<file path="config.mk">
export PLATFORM = asap7
export DESIGN_NAME = instr_fetch_unit
export DESIGN_NICKNAME = d
export VERILOG_FILES = /design/src/rtl/instr_fetch_unit.sv
export SDC_FILE = /design/constraint.sdc
export NUM_CORES = 1
export LEC_CHECK = 0
export ABC_AREA = 1
export BUFFER_PORTS_ARGS = -buffer_cell BUFx2_ASAP7_75t_R
export CAP_MARGIN = 25
export CORE_MARGIN = 1
export CORE_UTILIZATION = 45
export CORNER = BC
export CTS_CLUSTER_DIAMETER = 5
export DETAILED_ROUTE_END_ITERATION = 10
export PLACE_DENSITY = 0.65
export SYNTH_ARGS = -nofsm -noshare
export SYNTH_HDL_FRONTEND = slang
export SYNTH_SLANG_ARGS = --single-unit
</file>
<file path="constraint.sdc">
# times in ps, capacitances in fF
create_clock -name clk -period 390 [get_ports clk]
set_input_delay 39 -clock clk [delete_from_list [all_inputs] [get_ports clk]]
set_output_delay 39 -clock clk [all_outputs]
set_load 1 [all_outputs]
</file>
<file path="src/rtl/instr_fetch_unit.sv">
// -----------------------------------------------------------------------------
// instr_fetch_unit
//
// Front end of the processor: debounces the board keys, loads 16-bit
// instruction words from the switches into a small program store, then
// fetches and decodes one instruction at a time and presents it downstream
// through a valid/ready handshake, either single-step or free-run.
//
// Ports
//   clk          : 50 MHz system clock, rising edge
//   reset        : asynchronous, active-high
//   key_load     : raw key, active-low; appends sw_instr to the store
//   key_step     : raw key, active-low; issues the next instruction
//   key_run      : raw key, active-low; runs the program from address 0
//   sw_instr     : instruction word from the switches
//   instr_ready  : downstream accepts the presented instruction
//   instr_valid  : decoded instruction is presented
//   opcode/rc/ra/rb : instruction fields [15:12]/[11:8]/[7:4]/[3:0]
//   imm          : ra field zero-extended to 16 bits
//   flag_imm     : opcode is in the immediate range 6..10
//   pc           : address of the next instruction
//   count        : number of loaded words, 0..DEPTH
//   full         : count == DEPTH
//   halted       : a HALT instruction has been fetched
//
// States
//   S_IDLE  | waiting for key pulses; loads happen only here
//   S_FETCH | reads mem[pc]; skips reserved opcodes, stops on HALT
//   S_ISSUE | instruction presented, waiting for instr_ready
//   S_HALT  | HALT fetched; run restarts, load clears the program
// -----------------------------------------------------------------------------
module instr_fetch_unit #(
  parameter int DEPTH           = 16,
  parameter int DEBOUNCE_CYCLES = 500000,
  localparam int AW             = $clog2(DEPTH),
  localparam int CW             = AW + 1
) (
  input  logic          clk,
  input  logic          reset,
  input  logic          key_load,
  input  logic          key_step,
  input  logic          key_run,
  input  logic [15:0]   sw_instr,
  input  logic          instr_ready,
  output logic          instr_valid,
  output logic [3:0]    opcode,
  output logic [3:0]    rc,
  output logic [3:0]    ra,
  output logic [3:0]    rb,
  output logic [15:0]   imm,
  output logic          flag_imm,
  output logic [AW-1:0] pc,
  output logic [CW-1:0] count,
  output logic          full,
  output logic          halted
);

  localparam int DBW = (DEBOUNCE_CYCLES > 1) ? $clog2(DEBOUNCE_CYCLES) : 1;
  localparam logic [DBW-1:0] DB_LAST = DBW'(DEBOUNCE_CYCLES - 1);

  // ---------------------------------------------------------------------------
  // Key synchronizers and debouncers. index 0 = load, 1 = step, 2 = run.
  // ---------------------------------------------------------------------------
  logic [2:0] key_raw;
  logic [2:0] press;

  assign key_raw = {key_run, key_step, key_load};

  for (genvar k = 0; k < 3; k++) begin : g_key
    logic           sync1_q;
    logic           sync2_q;
    logic           level_q;
    logic           press_q;
    logic [DBW-1:0] cnt_q;

    always_ff @(posedge clk or posedge reset) begin
      if (reset) begin
        sync1_q <= 1'b1;
        sync2_q <= 1'b1;
        level_q <= 1'b1;
        press_q <= 1'b0;
        cnt_q   <= '0;
      end else begin
        sync1_q <= key_raw[k];
        sync2_q <= sync1_q;
        press_q <= 1'b0;
        // Any return to the accepted level restarts the stability window.
        if (sync2_q == level_q) begin
          cnt_q <= '0;
        end else if (cnt_q == DB_LAST) begin
          cnt_q   <= '0;
          level_q <= sync2_q;
          press_q <= ~sync2_q;
        end else begin
          cnt_q <= cnt_q + 1'b1;
        end
      end
    end

    assign press[k] = press_q;
  end

  // Only the highest-priority pulse of a cycle survives.
  logic load_p, step_p, run_p;
  assign load_p = press[0];
  assign step_p = press[1] & ~press[0];
  assign run_p  = press[2] & ~press[1] & ~press[0];

  // ---------------------------------------------------------------------------
  // Program store
  // ---------------------------------------------------------------------------
  typedef enum logic [1:0] {S_IDLE, S_FETCH, S_ISSUE, S_HALT} state_t;

  state_t         state_q;
  logic [AW-1:0]  pc_q;
  logic [CW-1:0]  count_q;
  logic           run_q;
  logic [15:0]    instr_q;
  logic           valid_q;
  logic           halted_q;

  logic [15:0]    mem [DEPTH];
  logic           mem_we;
  logic [15:0]    fetch_word;
  logic [3:0]     fetch_op;
  logic [CW-1:0]  pc_inc;
  logic           more;

  assign mem_we     = (state_q == S_IDLE) && load_p && (count_q < CW'(DEPTH));
  assign fetch_word = mem[pc_q];
  assign fetch_op   = fetch_word[15:12];

  // End of program is judged on the widened pc+1 so a full store ends
  // cleanly even though the 4-bit pc wraps to 0.
  assign pc_inc = {1'b0, pc_q} + 1'b1;
  assign more   = run_q && (pc_inc < count_q);

  always_ff @(posedge clk) begin
    if (mem_we) begin
      mem[count_q[AW-1:0]] <= sw_instr;
    end
  end

  // ---------------------------------------------------------------------------
  // Sequencer
  // ---------------------------------------------------------------------------
  always_ff @(posedge clk or posedge reset) begin
    if (reset) begin
      state_q  <= S_IDLE;
      pc_q     <= '0;
      count_q  <= '0;
      run_q    <= 1'b0;
      instr_q  <= '0;
      valid_q  <= 1'b0;
      halted_q <= 1'b0;
    end else begin
      case (state_q)
        S_IDLE: begin
          if (load_p) begin
            if (count_q < CW'(DEPTH)) begin
              count_q <= count_q + 1'b1;
            end
          end else if (step_p) begin
            if ({1'b0, pc_q} < count_q) begin
              run_q   <= 1'b0;
              state_q <= S_FETCH;
            end
          end else if (run_p) begin
            if (count_q != '0) begin
              pc_q    <= '0;
              run_q   <= 1'b1;
              state_q <= S_FETCH;
            end
          end
        end

        S_FETCH: begin
          if (fetch_op == 4'd15) begin
            halted_q <= 1'b1;
            state_q  <= S_HALT;
          end else if (fetch_op >= 4'd11) begin
            pc_q    <= pc_q + 1'b1;
            state_q <= more ? S_FETCH : S_IDLE;
          end else begin
            // The decoded outputs only ever change here.
            instr_q <= fetch_word;
            valid_q <= 1'b1;
            state_q <= S_ISSUE;
          end
        end

        S_ISSUE: begin
          if (instr_ready) begin
            valid_q <= 1'b0;
            pc_q    <= pc_q + 1'b1;
            state_q <= more ? S_FETCH : S_IDLE;
          end
        end

        S_HALT: begin
          if (load_p) begin
            count_q  <= '0;
            pc_q     <= '0;
            halted_q <= 1'b0;
            state_q  <= S_IDLE;
          end else if (run_p) begin
            pc_q     <= '0;
            run_q    <= 1'b1;
            halted_q <= 1'b0;
            state_q  <= S_FETCH;
          end
        end

        default: state_q <= S_IDLE;
      endcase
    end
  end

  assign instr_valid = valid_q;
  assign opcode      = instr_q[15:12];
  assign rc          = instr_q[11:8];
  assign ra          = instr_q[7:4];
  assign rb          = instr_q[3:0];
  assign imm         = {12'd0, instr_q[7:4]};
  assign flag_imm    = (instr_q[15:12] >= 4'd6) && (instr_q[15:12] <= 4'd10);
  assign pc          = pc_q;
  assign count       = count_q;
  assign full        = (count_q == CW'(DEPTH));
  assign halted      = halted_q;

endmodule

</file>
==> insert_results.sql <==
INSERT INTO impl_metrics (metric_group, metric, value, unit) VALUES
('outcome', 'outcome', 'finished clean', ''),
('logic_synthesis', 'synthMostInstantiatedCell', 'NAND2x1', ''),
('critical_path', 'r2r.worst_path.cells', '11', ''),
('pwr', 'finalPower', '3380', 'uW'),
('logic_synthesis', 'top_cells_by_area_in_the_synthesized_netlist', 'DFFHQNx1 (29%), DFFASRHQNx1 (15%), OA21x2 (9.9%), NAND2x1 (9.7%), AO21x1 (7.7%)', ''),
('clocking', 'cts_tree', 'built', ''),
('route', 'wirelength_m2', '2270', 'um'),
('pwr', 'power.leakage', '0.175', 'uW'),
('logic_synthesis', 'dominantRegCellSynth', 'DFFHQNx1', ''),
('global_routing', 'grt_pass1_wl', '8450', 'um'),
('logic_synthesis', 'register_area_share_after_synthesis', '43.6', '%'),
('pwr', 'power_frac_clock', '60.7', '%'),
('timing', 'grt_setup_unrepaired', 'false', ''),
('placed_design', 'dp_worst_setup_slack', '50.4', 'ps'),
('timing', 'timing.setup.tns', '0', 'ps'),
('clocking', 'buffer_cell_driving_the_clock_tree_root', 'BUFx8', ''),
('die', 'design.portCount', '67', ''),
('pwr', 'internal-power', '2600', 'uW'),
('layout', 'share_of_layout_cells_above_drive_strength_1', '24.0', '%'),
('die', 'die_width', '25.9', 'um'),
('layout', 'n_antenna_cell', '0', ''),
('global_routing', 'grt_use_total', '9.80', '%'),
('clocking', 'postCtsResizedCells', '0', ''),
('layout', 'area_growth', '11.6', '%'),
('global_routing', 'grt_pass1_vias', '15700', ''),
('logic_synthesis', 'netlist_top_cells_count', 'NAND2x1 (285), DFFHQNx1 (256), OA21x2 (249)', ''),
('logic_synthesis', 'netlist.area_leader.share', '29.0', '%'),
('logic_synthesis', 'postSynthAreaPerCell', '0.129', 'sq um'),
('logic_synthesis', 'synth_area', '257', 'sq um'),
('logic_synthesis', 'postSynthRegisterBits', '355', ''),
('logic_synthesis', 'synth_cell_type_count', '41', ''),
('clocking', 'worst_setup_hold_path_clk_slew', '10', 'ps'),
('route', 'm3RoutedLength', '2590', 'um'),
('logic_synthesis', 'share_of_flip_flops_with_an_asynchronous_set_or_reset', '27.9', '%'),
('timing', 'maxSlewViolCount', '0', ''),
('critical_path', 'r2r-end', 'instr_q[7]', ''),
('critical_path', 'cp-end-kind', 'flop', ''),
('timing', 'skew', '9.33', 'ps'),
('logic_synthesis', 'synthesis.instances', '1991', ''),
('global_routing', 'globalRoute.totalOverflow', '0', ''),
('pwr', 'cellPowerDensity', '11800', 'mW/mm^2'),
('timing', 'timing.final.crit_period', '349', 'ps'),
('clocking', 'cts-buffers-inserted', '48', ''),
('critical_path', 'reg2reg_from', 'pc[0]', ''),
('critical_path', 'critical_path.cell_chain', 'BUFx3, NAND2x1, INVx1, OAI21x1, AOI21x1, OAI21x1, NAND2x1, NAND2x1, AOI21x1, NOR2x2, AO21x2', ''),
('die', 'coreArea', '567', 'sq um'),
('route', 'sum_of_m4_wire_segment_lengths_after_detailed_routing', '511', 'um'),
('timing', 'worst_slack', '41.3', 'ps'),
('placed_design', 'placement.cell_area', '263', 'sq um'),
('pwr', 'power.switching', '787', 'uW'),
('route', 'routed_via_density', '7.40', ''),
('route', 'maxUsedRoutingLayer', 'M5', ''),
('clocking', 'worstSkewPairLatency', '77', 'ps'),
('flow_run', 'drv_cap', '0', ''),
('die', 'die_y_extent', '25.9', 'um'),
('route', 'post_drt_wl_per_cell', '2.32', 'um'),
('route', 'detail_route.drc_violations', '0', ''),
('critical_path', 'critPathArrivalTime', '404', 'ps'),
('critical_path', 'cpLargestDelayFamily', 'simple AND/OR/NAND/NOR gates', ''),
('timing', 'setup_viol_count_final', '0', ''),
('critical_path', 'critPathRequiredTime', '446', 'ps'),
('layout', 'post_layout_net_count', '2158', ''),
('route', 'route.vias.total', '17400', ''),
('logic_synthesis', 'synth.yosys.warnings', '1', ''),
('die', 'floorplan.die_area', '671', 'sq um'),
('global_routing', 'grt_max_degree', '46', ''),
('clocking', 'clkSinkCount', '355', ''),
('timing', 'timing_worst_slew_pin_value', '153', 'ps'),
('pwr', 'switching_power_as_a_share_of_total_power', '23.3', '%'),
('pwr', 'ir_drop', '3980', 'uV'),
('critical_path', 'critPathSlowestCell', 'DFFASRHQNx1', '');
final cells by class:
type | instances | area [sq um] | area share [%]
multi-input cells | 1271 | 123 | 43.0
clock buffers | 67 | 18.2 | 6.34
flip-flops and latches | 355 | 112 | 39.1
repair buffers | 123 | 9.86 | 3.44
clock inverters | 20 | 3.30 | 1.15
well taps | 176 | 5.13 | 1.79
tie cells | 111 | 4.86 | 1.69
inverters | 226 | 10.1 | 3.51
per-layer routing:
layer | global-route usage [%] | up-vias
M1 | - | 6646
M2 | 24.7 | 9723
M3 | 19.3 | 909
M4 | 2.48 | 94
M5 | 1.37 | 0
M6 | 0 | 0
M7 | 0 | -
flip-flops by register name (all words and copies together), names as in the netlist:
signal,cells
g_key.level_q,3
mem,256
g_key.press_q,3
state_q,2
instr_valid,1
g_key.cnt_q,57
run_q,1
count,5
pc,4
halted,1
g_key.sync2_q,3
g_key.sync1_q,3
instr_q,16
power groups by stage:
stage / clock network, uW / logic (uW) / registers [uW]
after floorplan: 0 / 78.0 / 1260
after global placement: 0 / 89.3 / 1260
after detailed placement: 0 / 90.0 / 1260
after CTS: 2070 / 97.6 / 1230
after global routing: 2120 / 104 / 1230
final: 2050 / 97.8 / 1230
through the flow:
step | hold WS, ps | cells
2_1_floorplan | 29.0 | 2100
3_3_place_gp | 32.5 | 2230
3_5_place_dp | 32.7 | 2230
4_1_cts | 0.277 | 2349
5_1_grt | 1.10 | 2349
6_report | 2.28 | 2349
how the worst max path moves through the flow:
stage                from               end  slack, ps  cells after the start
floorplan           reset  g_key[0].level_q         83                      1
global placement    pc[0]        instr_q[5]         52                     10
detailed placement  pc[0]        instr_q[5]         50                     10
CTS                 pc[0]        instr_q[5]         47                     10
global route        pc[0]        instr_q[0]         31                     11
finish              pc[0]        instr_q[7]         41                     11
placed cells by master (no fill, tap or decap), types with 7 or more instances in the layout:
cell type	netlist	routed
NAND2x1	285	285
DFFHQNx1	256	256
OA21x2	249	249
AO21x1	227	227
INVx1	221	221
NOR2x1	215	215
DFFASRHQNx1	99	99
TIEHIx1	1	99
BUFx2	118	93
OAI21x1	60	60
AND3x1	56	56
AOI21x1	46	46
BUFx16f	0	44
AO221x1	37	37
BUFx3	4	31
AND2x2	22	22
TIELOx1	1	12
NAND3x1	10	10
NOR2x2	8	8
AO21x2	8	8
OR4x1	7	7
cells by family after synthesis:
group                  Yosys count  share of synthesized area [%]
other                            2                         0.0340
flip-flops                     355                           43.6
buffers and inverters          363                           8.35
XOR/XNOR                         8                          0.499
AND/OR/NAND/NOR                630                           22.3
AO/OA/AOI/OAI                  633                           25.2
Power figures use the tool's default switching activity.
